`src/rtl/rgb_pkg.sv`:
```
// rgb_pkg: shared LED polarity, colour and arbiter state definitions
package rgb_pkg;
    localparam logic LED_ON  = 1'b0;
    localparam logic LED_OFF = 1'b1;
    typedef logic [2:0] rgb_color_t;
    localparam rgb_color_t RED     = 3'b100;
    localparam rgb_color_t YELLOW  = 3'b110;
    localparam rgb_color_t GREEN   = 3'b010;
    localparam rgb_color_t CYAN    = 3'b011;
    localparam rgb_color_t BLUE    = 3'b001;
    localparam rgb_color_t MAGENTA = 3'b101;
    localparam rgb_color_t OFF     = 3'b000;
    typedef enum logic {IDLE, SHOW} arb_state_t;
endpackage

```
`src/rtl/rr_priority_pick.sv`:
```
// rr_priority_pick: combinational round-robin select, searching from ptr+1 so ptr itself is lowest priority
module rr_priority_pick #(
    parameter int NUM_REQ = 4,
    localparam int PW = $clog2(NUM_REQ)
) (
    input  logic [NUM_REQ-1:0] req,
    input  logic [NUM_REQ-1:0] mask,
    input  logic [PW-1:0]      ptr,
    output logic [NUM_REQ-1:0] win,
    output logic               valid
);
    logic [PW-1:0] idx;
    always_comb begin
        win = '0;
        idx = '0;
        for (int k = 1; k <= NUM_REQ; k++) begin
            idx = PW'((int'(ptr) + k) % NUM_REQ);
            if (win == '0 && req[idx] && mask[idx]) win[idx] = 1'b1;
        end
        valid = |win;
    end
endmodule

```
`src/rtl/rgb_led_arbiter.sv`:
```
// rgb_led_arbiter: round-robin time-sharing of one active-low RGB LED between status sources
module rgb_led_arbiter
    import rgb_pkg::*;
#(
    parameter int NUM_REQ      = 4,
    parameter int DWELL_CYCLES = 2000000
) (
    input  logic                   clk,
    input  logic                   rst_n,
    input  logic [NUM_REQ-1:0]     req,
    input  logic [3*NUM_REQ-1:0]   color,
    output logic [NUM_REQ-1:0]     gnt,
    output logic [NUM_REQ-1:0]     done,
    output logic                   busy,
    output logic                   RGB_R,
    output logic                   RGB_G,
    output logic                   RGB_B
);
    localparam int PW = $clog2(NUM_REQ);
    localparam int CW = $clog2(DWELL_CYCLES);

    arb_state_t         state_q;
    logic [NUM_REQ-1:0] gnt_q, done_q, win;
    rgb_color_t         led_q;
    logic [CW-1:0]      cnt_q;
    logic [PW-1:0]      ptr_q, owner_q, win_idx;
    logic               win_valid, slot_end;

    // A slot ends on the final count or as soon as the owner lets go of req
    assign slot_end = (state_q == SHOW) && (!req[owner_q] || cnt_q == CW'(DWELL_CYCLES - 1));

    rr_priority_pick #(.NUM_REQ(NUM_REQ)) u_pick (
        .req   (req),
        .mask  ({NUM_REQ{1'b1}}),
        .ptr   (state_q == SHOW ? owner_q : ptr_q),
        .win   (win),
        .valid (win_valid)
    );

    always_comb begin
        win_idx = '0;
        for (int i = 0; i < NUM_REQ; i++) if (win[i]) win_idx = PW'(i);
    end

    always_ff @(posedge clk or negedge rst_n) begin
        if (!rst_n) begin
            state_q <= IDLE;
            gnt_q   <= '0;
            done_q  <= '0;
            led_q   <= {3{LED_OFF}};
            cnt_q   <= '0;
            ptr_q   <= PW'(NUM_REQ - 1);
            owner_q <= '0;
        end else begin
            done_q <= '0;
            if (state_q == IDLE || slot_end) begin
                if (slot_end) begin
                    done_q[owner_q] <= req[owner_q];
                    ptr_q           <= owner_q;
                end
                state_q <= win_valid ? SHOW : IDLE;
                gnt_q   <= win;
                owner_q <= win_idx;
                cnt_q   <= '0;
                led_q   <= win_valid ? ~color[3*int'(win_idx) +: 3] : {3{LED_OFF}};
            end else begin
                cnt_q <= cnt_q + 1'b1;
            end
        end
    end

    assign gnt   = gnt_q;
    assign done  = done_q;
    assign busy  = (state_q == SHOW);
    assign RGB_R = led_q[2];
    assign RGB_G = led_q[1];
    assign RGB_B = led_q[0];
endmodule

```
`config.mk`:
```
export PLATFORM = ihp-sg13g2
export DESIGN_NAME = rgb_led_arbiter
export DESIGN_NICKNAME = d
export VERILOG_FILES = /design/src/rtl/rgb_pkg.sv /design/src/rtl/rr_priority_pick.sv /design/src/rtl/rgb_led_arbiter.sv
export SDC_FILE = /design/constraint.sdc
export NUM_CORES = 1
export LEC_CHECK = 0
export ABC_AREA = 0
export BUFFER_PORTS_ARGS = -buffer_cell sg13g2_buf_2
export CORE_MARGIN = 30
export CORE_UTILIZATION = 57
export CTS_CLUSTER_DIAMETER = 30
export DETAILED_ROUTE_END_ITERATION = 10
export PLACE_DENSITY = 0.81
export SETUP_SLACK_MARGIN = 0.4
export SLEW_MARGIN = 20
export SYNTH_ARGS = -nofsm -noshare
export SYNTH_HDL_FRONTEND = slang
export SYNTH_SLANG_ARGS = --single-unit
```
`constraint.sdc`:
```
create_clock -name clk -period 1.9 [get_ports clk]
set_clock_uncertainty 0.15 [all_clocks]
set_input_delay 0.095 -clock clk [delete_from_list [all_inputs] [get_ports clk]]
set_output_delay 0.095 -clock clk [all_outputs]
set_load 0.05 [all_outputs]
```
==> flow_summary.json, run 1 <==
{
  "areaGrowthSynthToFinish_pct": 24.6,
  "rsz0062_at_grt": "yes",
  "wl_per_cell_um": 23.7,
  "cts_buffer_depth": 2,
  "critical_path_arrival_ns": 1.44,
  "clock_latency_ns": 0.22,
  "most-common-layout-cells": "buf_2, dfrbpq_1, buf_1",
  "critPathTopFamily": "simple AND/OR/NAND/NOR gates",
  "fin_crit_ns": 1.48,
  "max_stage_delay_ns": 0.20,
  "final_area_um2": 4330,
  "syn_avg_cell_area_um2": 17.3,
  "cts_sinks": 37,
  "port_buffers": 29,
  "drc_errors": 0,
  "antenna_found_initial": 0,
  "grtUsagemetal3_pct": 6.84,
  "grt_use_metal4_pct": 0,
  "hold_violations": 0,
  "synth_seq_cells": 37,
  "gr-total-overflow": 0,
  "die_x_um": 138,
  "drt-total-wl_um": 6700,
  "fmax_ghz": 0.674,
  "path_cells": "and4_2, nand4_1, buf_2, buf_2, buf_2, nor2_2, and2_2, nand2_2, xor2_1, nor2_1",
  "timing.final.max_slew_violations": 0,
  "setup_viol": 0,
  "drtAntennaViolNets": 0,
  "tightestPinTransition_ns": 0.258,
  "initial_core_util_pct": 59.2,
  "place_area_um2": 3780,
  "ir_drop_mv": 12.5,
  "power_density_nw_per_um2": 621,
  "via_count": 1700,
  "p_leak_nw": 128,
  "critical_path.max_fanout": 4,
  "syn_nets": 219,
  "slew_headroom_pct": 89.7,
  "gr-usage-all-layers_pct": 4.64,
  "cts_max_level": 3,
  "timing.final.crit_share_pct": 78.1,
  "gp_congestion": 0.511,
  "grt_pass1_wl_um": 10000,
  "hold_class": "in2reg",
  "tns_ns": 0,
  "cp-end-kind": "register",
  "clk_pin_slew_ns": 0.04,
  "status": "finished, final reports clean",
  "yosysWarnings": 1,
  "coreArea_um2": 5880,
  "syn_area_um2": 3480,
  "detailed_place_hpwl_um": 4600,
  "synth_cells": 201,
  "worst-path-stages": 10,
  "taps": 0,
  "r2r-start": "cnt_q[2]$_DFF_PN0_",
  "r2r_end": "cnt_q[13]$_DFF_PN0_",
  "busiest_layer": "Metal2",
  "use_metal2_pct": 12.4,
  "numCtsBuffers": 9,
  "drv_fanout": 0,
  "drt_iter0_markers": 95,
  "seq_area_frac_synth_pct": 52.1,
  "cpMaxStageDelayCell": "dfrbpq_2",
  "die_area_um2": 19100,
  "synth-main-ff-cell": "dfrbpq_1",
  "cts_tree": "built",
  "die_h_um": 138,
  "crit_path_frequent_cell": "buf_2",
  "cap_violations": 0,
  "grt_max_degree": 9,
  "final_common_cell": "buf_2",
  "synth.distinct_cells": 28,
  "worstSetupEndpoint": "cnt_q[13]$_DFF_PN0_",
  "critPathLaunch": "cnt_q[2]$_DFF_PN0_",
  "final_layout_size_suffix_gt1_share_pct": 25.1,
  "num_rows": 20,
  "grt_pass1_vias": 1622,
  "nets": 300,
  "cts_root_buf": "buf_4",
  "synth_top_area_share_pct": 52.1,
  "diodes": 0,
  "critPathLaunchType": "register",
  "crit_type": "reg2reg",
  "first_pass_iters": 4,
  "ys_top_cells_by_area": "dfrbpq_1, nor2_1, xnor2_1, mux2_1, xor2_1",
  "r2r_setup_slack_ns": 0.42,
  "synth_top_area_cell": "dfrbpq_1",
  "cp_num_buf_inv": 3,
  "n_fill_cell": 243,
  "r2r_cells": 10,
  "ios": 30,
  "required_ns": 1.85,
  "viasPerCell": 6.01
}
Yosys cell counts (3+ instances only):
library cell,number
mux2_1,8
nor2_1,27
nand2_1,13
nand3_1,10
nand4_1,5
nand2b_1,5
a21oi_1,6
nor4_1,5
xnor2_1,11
and3_1,4
and2_1,7
or2_1,3
o21ai_1,11
xor2_1,9
inv_1,15
buf_2,3
a22oi_1,5
dfrbpq_1,37
a221oi_1,5
power by group:
group / total [mW] / switching [mW] / internal, mW
clock: 0.349 / 0.171 / 0.178
sequential: 1.35 / 0.0752 / 1.28
combinational: 0.992 / 0.565 / 0.427
total: 2.69 / 0.811 / 1.88
worst min-delay path by stage:
stage / start / end / slack (ns) / cells past startpoint
finish: color[8] / led_q[2]$_DFFE_PN1P_ / 0.01 / 4
global route: color[8] / led_q[2]$_DFFE_PN1P_ / 0.007 / 4
CTS: color[8] / led_q[2]$_DFFE_PN1P_ / 0.0003 / 4
detailed placement: ptr_q[0]$_DFFE_PN1P_ / ptr_q[0]$_DFFE_PN1P_ / 0.13 / 2
global placement: ptr_q[0]$_DFFE_PN1P_ / ptr_q[0]$_DFFE_PN1P_ / 0.13 / 2
floorplan: rst_n / cnt_q[0]$_DFF_PN0_ / 0.04 / 0
repair_timing:
| item | 4_1_cts | 5_1_grt |
|---|---|---|
| resized for setup | 2 | 22 |
| setup endpoints to repair | 23 | 28 |
| setup buffers | 13 | 16 |
| endpoints found under the hold margin | 6 | 1 |
| hold buffers | 6 | 1 |
| pin swaps | 3 | 18 |
metrics by stage:
step                hold WS (ns)  setup slack, ns  std cells  util, %  power [mW]
finish                    0.0136            0.415        283     73.7        2.69
global placement           0.126            0.300        235     64.2        2.16
global route             0.00732            0.325        283     73.7        2.80
detailed placement         0.133            0.264        235     64.2        2.17
CTS                     0.000257            0.408        266     70.5        2.59
floorplan                 0.0420            0.410        201        -        1.97
flip-flops by register name, indices dropped and copies added, names as in the netlist:
name and flops:
cnt_q 21, owner_q 2, led_q 3, busy 1
ptr_q 2, gnt 4, done 4
layout make-up:
type                    instances  area [um2]  share of cell area [%]
clock buffers                   9         131                    3.02
clock inverters                 3        16.3                   0.377
inverters                      15        83.5                    1.93
multi-input cells             144        1570                    36.3
flip-flops and latches         37        1820                    42.1
repair buffers                 75         708                    16.3
logic make-up after synthesis:
group | after synthesis | share of synthesized area [%]
buffers and inverters | 20 | 3.55
DFF | 37 | 52.1
xor gates and xnor gates | 20 | 8.35
AOI/OAI and AO/OA | 28 | 8.45
muxes | 9 | 5.27
and+or+nand+nor | 87 | 22.3
tightest hold or removal path: cells and delay by family:
family	cells	cell delay [ns]
AO/OA/AOI/OAI	2	0.10
buffers and inverters	1	0.05
multiplexers	1	0.09
per-layer routing:
metal | routed length, um | vias to the layer above | part of all wire [%]
Metal1 | - | 882 | -
Metal3 | 2730 | 59 | 41
Metal4 | 225 | 0 | 3.4
Metal2 | 3740 | 759 | 56
Metal5 | 0 | - | 0
No activity file was read; power rests on OpenSTA's default activity.
==> inputs of run 2 (changes only) <==
==> constraint.sdc (replaced) <==
create_clock -name clk -period 1.5 [get_ports clk]
set_clock_uncertainty 0.15 [all_clocks]
set_input_delay 0.075 -clock clk [delete_from_list [all_inputs] [get_ports clk]]
set_output_delay 0.075 -clock clk [all_outputs]
set_load 0.05 [all_outputs]
==> run 2 against run 1 <==
First-iteration DRC count increased by 1.1%. Sequential power increased by 25%. Via count increased by 7.1%. Combinational power increased by 73%. Global-route usage increased by 0.54 points. Wire length increased by 13%. Clock power increased by 40%. Worst hold slack improved by 0.0099 ns. Die area unchanged. Utilization increased by 8.0 points. Maximum frequency increased by 4.0%.
==> flow_summary.json, run 2 (same netlist as run 1, synthesis figures left out) <==
{
  "status": "finished, final reports clean",
  "most-common-layout-cells": "buf_1, buf_2, dfrbpq_1",
  "holdPathStages": 4,
  "via_count": 1821,
  "gr-total-overflow": 0,
  "r2r_cells": 7,
  "r2r_setup_slack_ns": 0.07,
  "n_fill_cell": 196,
  "tightestPinTransition_ns": 0.240,
  "cts_buffer_depth": 2,
  "drc_errors": 0,
  "max_stage_delay_ns": 0.19,
  "first_pass_iters": 4,
  "grt_max_degree": 9,
  "fin_cells": 307,
  "fin_crit_ns": 1.43,
  "cts_sinks": 37,
  "whs_ns": 0.0235,
  "timing.final.crit_share_pct": 95.2,
  "viasPerCell": 5.93,
  "num_rows": 20,
  "die_h_um": 138,
  "largest_reg_flops": 21,
  "drt_iter0_markers": 96,
  "antenna_found_initial": 0,
  "worst_slack_ns": 0.0724,
  "diodes": 0,
  "critPathLaunch": "cnt_q[1]$_DFF_PN0_",
  "cts_tree": "built",
  "hold_class": "in2reg",
  "r2r_end": "gnt[3]$_DFFE_PN0P_",
  "port_buffers": 29,
  "min_from": "color[1]",
  "timing.final.max_slew_violations": 0,
  "wl_per_cell_um": 24.6,
  "setup_viol": 0,
  "die_area_um2": 19100,
  "die_x_um": 138,
  "critical_path.max_fanout": 4,
  "final_layout_size_suffix_gt1_share_pct": 31.6,
  "drt-total-wl_um": 7540,
  "taps": 0,
  "critical_path_arrival_ns": 1.39,
  "nets": 320,
  "hold_violations": 0,
  "cp-end-kind": "register",
  "placed_cells": 244,
  "clk_pin_slew_ns": 0.05,
  "power_density_nw_per_um2": 812,
  "cpMaxStageDelayCell": "dfrbpq_2",
  "fmax_ghz": 0.701,
  "drtAntennaViolNets": 0,
  "clock_latency_ns": 0.22,
  "required_ns": 1.46,
  "initial_core_util_pct": 59.2,
  "final_common_cell": "buf_1",
  "grt_pass1_vias": 1796,
  "cts_root_buf": "buf_4",
  "ir_drop_mv": 6.74,
  "coreArea_um2": 5880,
  "gr-usage-all-layers_pct": 5.19,
  "r2r-start": "cnt_q[1]$_DFF_PN0_",
  "cts_max_level": 3,
  "gp_congestion": 0.527,
  "ios": 30,
  "top_register": "cnt_q",
  "drv_fanout": 0,
  "crit_type": "reg2reg",
  "numCtsBuffers": 9,
  "slew_headroom_pct": 90.4,
  "fin_total_pwr_mw": 3.90,
  "tns_ns": 0,
  "holdPathEnd": "led_q[1]$_DFFE_PN1P_",
  "path_cells": "and4_2, and3_1, nand4_1, nand3_1, buf_2, buf_8, mux2_1",
  "areaGrowthSynthToFinish_pct": 38.0,
  "post-place-ws_ns": -0.0173,
  "grt_pass1_wl_um": 11200,
  "rsz0062_at_grt": "yes",
  "p_leak_nw": 112,
  "critPathLaunchType": "register",
  "cap_violations": 0,
  "detailed_place_hpwl_um": 4830
}
==> run 2: changes by cell type in the layout (fill, tap and decap cells not counted), sizes merged <==
cell         before  now
buf              77   96
dlygate4sd3       7   12
==> run 2: where the power goes <==
group	switching (mW)	internal, mW
Combinational	0.874	0.845
Sequential	0.0772	1.62
Clock	0.233	0.256
==> run 2: area by class of cell <==
type / count / area [um2] / share of cell area (%)
flip-flops and latches: 37 / 1830 / 38.1
multi-input cells: 144 / 1660 / 34.6
repair buffers: 95 / 1050 / 21.9
clock buffers: 13 / 160 / 3.33
inverters: 15 / 83.5 / 1.74
clock inverters: 3 / 16.3 / 0.340
==> run 2: metrics by stage <==
step	util, %	cell area, um2
after floorplan	-	3620
final	81.7	4800
after CTS	77.5	4560
after global routing	81.7	4800
after detailed placement	66.3	3900
after global placement	66.3	3900
==> run 2: layer usage <==
metal	routed length (um)	share of wire, %	track usage, %
Metal5	9	0.12	0
Metal4	316	4.2	0
Metal3	3180	42	7.78
Metal2	4040	54	13.6
==> run 2: worst max-delay path by stage <==
stage	endpoint	slack (ns)	cells past startpoint
finish	gnt[3]$_DFFE_PN0P_	0.07	7
global route	led_q[1]$_DFFE_PN1P_	-0.02	8
CTS	gnt[2]$_DFFE_PN0P_	0.10	7
detailed placement	cnt_q[0]$_DFF_PN0_	-0.02	6
global placement	cnt_q[0]$_DFF_PN0_	-0.0006	6
floorplan	led_q[1]$_DFFE_PN1P_	0.04	9
==> run 2: repair_timing <==
action / CTS / global route
hold buffers: 12 / 0
pin swaps: 15 / 14
gates cloned: 0 / 0
setup buffers: 22 / 13
endpoints found under the setup margin: 37 / 37
resized for setup: 30 / 17
endpoints found under the hold margin: 13 / 0
==> run 2: worst max-delay path, delay by kind of cell (launching register included) <==
kind                   cells  cell delay, ns
multiplexers               1            0.16
buffers and inverters      2            0.24
AND/OR/NAND/NOR            4            0.58
flip-flops                 1            0.19
==> inputs of run 3 (changes only) <==
--- a/config.mk
+++ b/config.mk
@@ -11,6 +11,7 @@
 export CORE_UTILIZATION = 57
 export CTS_CLUSTER_DIAMETER = 30
 export DETAILED_ROUTE_END_ITERATION = 10
+export GPL_ROUTABILITY_DRIVEN = 0
 export PLACE_DENSITY = 0.81
 export SETUP_SLACK_MARGIN = 0.4
 export SLEW_MARGIN = 20
==> constraint.sdc (replaced) <==
create_clock -name clk -period 1.6 [get_ports clk]
set_clock_uncertainty 0.15 [all_clocks]
set_input_delay 0.08 -clock clk [delete_from_list [all_inputs] [get_ports clk]]
set_output_delay 0.08 -clock clk [all_outputs]
set_load 0.01 [all_outputs]
==> run 3 against run 2 <==
Clock power shrank 12%. Critical path depth grew 2. Sequential share of layout area grew 0.38 points. Register-to-register slack gained 0.08 ns. First-iteration DRC count grew 4.2%. Non-clock buffer count grew 1. Largest cell class unchanged.
==> flow_summary.json, run 3 (same netlist as run 1, synthesis figures left out) <==
{
  "status": "finished, final reports clean",
  "crit_type": "reg2reg",
  "rsz0062_at_grt": "yes",
  "hold_class": "in2reg",
  "p_int_mw": 2.48,
  "die_area_um2": 19100,
  "die_x_um": 138,
  "grt_pass1_vias": 1737,
  "path_cells": "and4_2, and3_1, nand4_1, nand3_1, buf_1, buf_2, buf_8, buf_16, nor2_2",
  "critPathLaunchType": "register",
  "clockPowerShare_pct": 12.5,
  "ir_drop_mv": 7.95,
  "port_buffers": 29,
  "numCtsBuffers": 9,
  "wl_metal2_um": 4010,
  "final_common_cell": "buf_1",
  "most-common-layout-cells": "buf_1, buf_2, dfrbpq_1",
  "cts_max_level": 3,
  "wl_metal3_um": 3230,
  "critical_path_arrival_ns": 1.39,
  "largest_reg_flops": 21,
  "cts_root_buf": "buf_4",
  "power_density_nw_per_um2": 725,
  "top_register": "cnt_q",
  "taps": 0,
  "drc_errors": 0,
  "cp_num_buf_inv": 4,
  "power_frac_seq_pct": 46.1,
  "viasPerCell": 5.98,
  "post-route-util_pct": 80.8,
  "slew_headroom_pct": 90.5,
  "p_leak_nw": 112,
  "fmax_ghz": 0.692,
  "antenna_found_initial": 0,
  "n_fill_cell": 205,
  "clk_pin_slew_ns": 0.04,
  "setup_viol": 0,
  "cts_sinks": 37,
  "drt_iter0_markers": 100,
  "critPathTopFamily": "simple AND/OR/NAND/NOR gates",
  "timing.final.crit_share_pct": 90.4,
  "final_layout_size_suffix_gt1_share_pct": 31.7,
  "nets": 321,
  "ios": 30,
  "cts_tree": "built",
  "via_count": 1829,
  "drt-total-wl_um": 7590,
  "hold_violations": 0,
  "initial_core_util_pct": 59.2,
  "cap_violations": 0,
  "switching_share_pct": 27.9,
  "p_comb_share_pct": 41.4,
  "first_pass_iters": 4,
  "wl_per_cell_um": 24.8,
  "num_rows": 20,
  "wl_metal4_um": 331,
  "detailed_place_hpwl_um": 4770,
  "tns_ns": 0,
  "cpMaxStageDelayCell": "dfrbpq_2",
  "grt_pass1_wl_um": 11200,
  "critical_path.max_fanout": 8,
  "cp-end-kind": "register",
  "clock_latency_ns": 0.22,
  "coreArea_um2": 5880,
  "gr-usage-all-layers_pct": 5.07,
  "max_stage_delay_ns": 0.19,
  "tightestPinTransition_ns": 0.238,
  "grt_max_degree": 9,
  "gr-total-overflow": 0,
  "drtAntennaViolNets": 0,
  "cts_buffer_depth": 2,
  "netSwitchingPower_uw": 961,
  "areaGrowthSynthToFinish_pct": 36.5,
  "drv_fanout": 0,
  "die_h_um": 138,
  "fin_crit_ns": 1.45,
  "diodes": 0,
  "timing.final.max_slew_violations": 0,
  "required_ns": 1.55
}
-- run 3: cell count changes in the layout (fill, tap and decap cells not counted), moves of 2 or more --
cell / previous run / this run
a21oi_1: 6 / 4
a21oi_2: 0 / 2
and2_1: 5 / 7
and2_2: 3 / 1
buf_1: 42 / 44
buf_16: 3 / 1
buf_8: 4 / 7
dlygate4sd3_1: 12 / 8
nand2_1: 8 / 5
nand2_2: 5 / 8
nor2_1: 6 / 10
nor2_2: 22 / 18
-- run 3: stage by stage --
step,total power [mW],std cells,setup WS (ns),hold WS [ns],area (um2)
after CTS,3.19,294,0.218,0.000686,4500
after detailed placement,2.52,242,0.0715,0.125,3880
after global routing,3.59,306,0.0652,-0.000540,4750
after floorplan,2.36,201,0.171,0.0270,3620
final,3.44,306,0.154,0.00731,4750
after global placement,2.50,242,0.117,0.121,3880
-- run 3: timing repair --
item | 4_1_cts | 5_1_grt
hold buffers | 6 | 2
pin swaps | 19 | 12
setup endpoints to repair | 37 | 37
setup buffers | 32 | 10
endpoints found under the hold margin | 7 | 1
resized for setup | 27 | 21
-- run 3: area by class of cell --
cell class              instances  area, um2  share of cell area [%]
clock buffers                  11        145                    3.06
clock inverters                 3       16.3                   0.344
inverters                      15       94.3                    1.99
multi-input cells             144       1670                    35.1
flip-flops and latches         37       1830                    38.4
repair buffers                 96       1000                    21.1
-- run 3: power groups by stage --
| stage | registers, mW | logic [mW] | clock network (mW) |
|---|---|---|---|
| floorplan | 1.61 | 0.751 | 0 |
| finish | 1.59 | 1.43 | 0.431 |
| global route | 1.59 | 1.52 | 0.471 |
| global placement | 1.59 | 0.905 | 0 |
| detailed placement | 1.59 | 0.920 | 0 |
| CTS | 1.58 | 1.18 | 0.439 |
-- run 3: metal layers --
layer	global-route usage, %	vias to the layer above	part of all wire, %
Metal3	8.07	81	43
Metal5	0	-	0.20
Metal1	-	932	-
Metal4	0	4	4.4
Metal2	12.7	812	53
-- run 3: worst reg2reg max path: stages, from the launching register on --
cell and delay, ns:
dfrbpq_2 0.19, and4_2 0.19, and3_1 0.15, nand4_1 0.15, nand3_1 0.13, buf_1 0.10, buf_2 0.08, buf_8 0.08
buf_16 0.07, nor2_2 0.03
-- run 3: worst paths after layout --
check,from,endpoint,slack (ns),cells after the start
max in group asynchronous,rst_n,cnt_q[7]$_DFF_PN0_,0.68,3
worst max-delay path,cnt_q[0]$_DFF_PN0_,cnt_q[7]$_DFF_PN0_,0.15,9
worst min register to register,gnt[2]$_DFFE_PN0P_,gnt[2]$_DFFE_PN0P_,0.15,2
min in group asynchronous,rst_n,cnt_q[0]$_DFF_PN0_,0.32,2
worst min-delay path,req[1],gnt[2]$_DFFE_PN0P_,0.007,4
worst max register to register,cnt_q[0]$_DFF_PN0_,cnt_q[7]$_DFF_PN0_,0.15,9
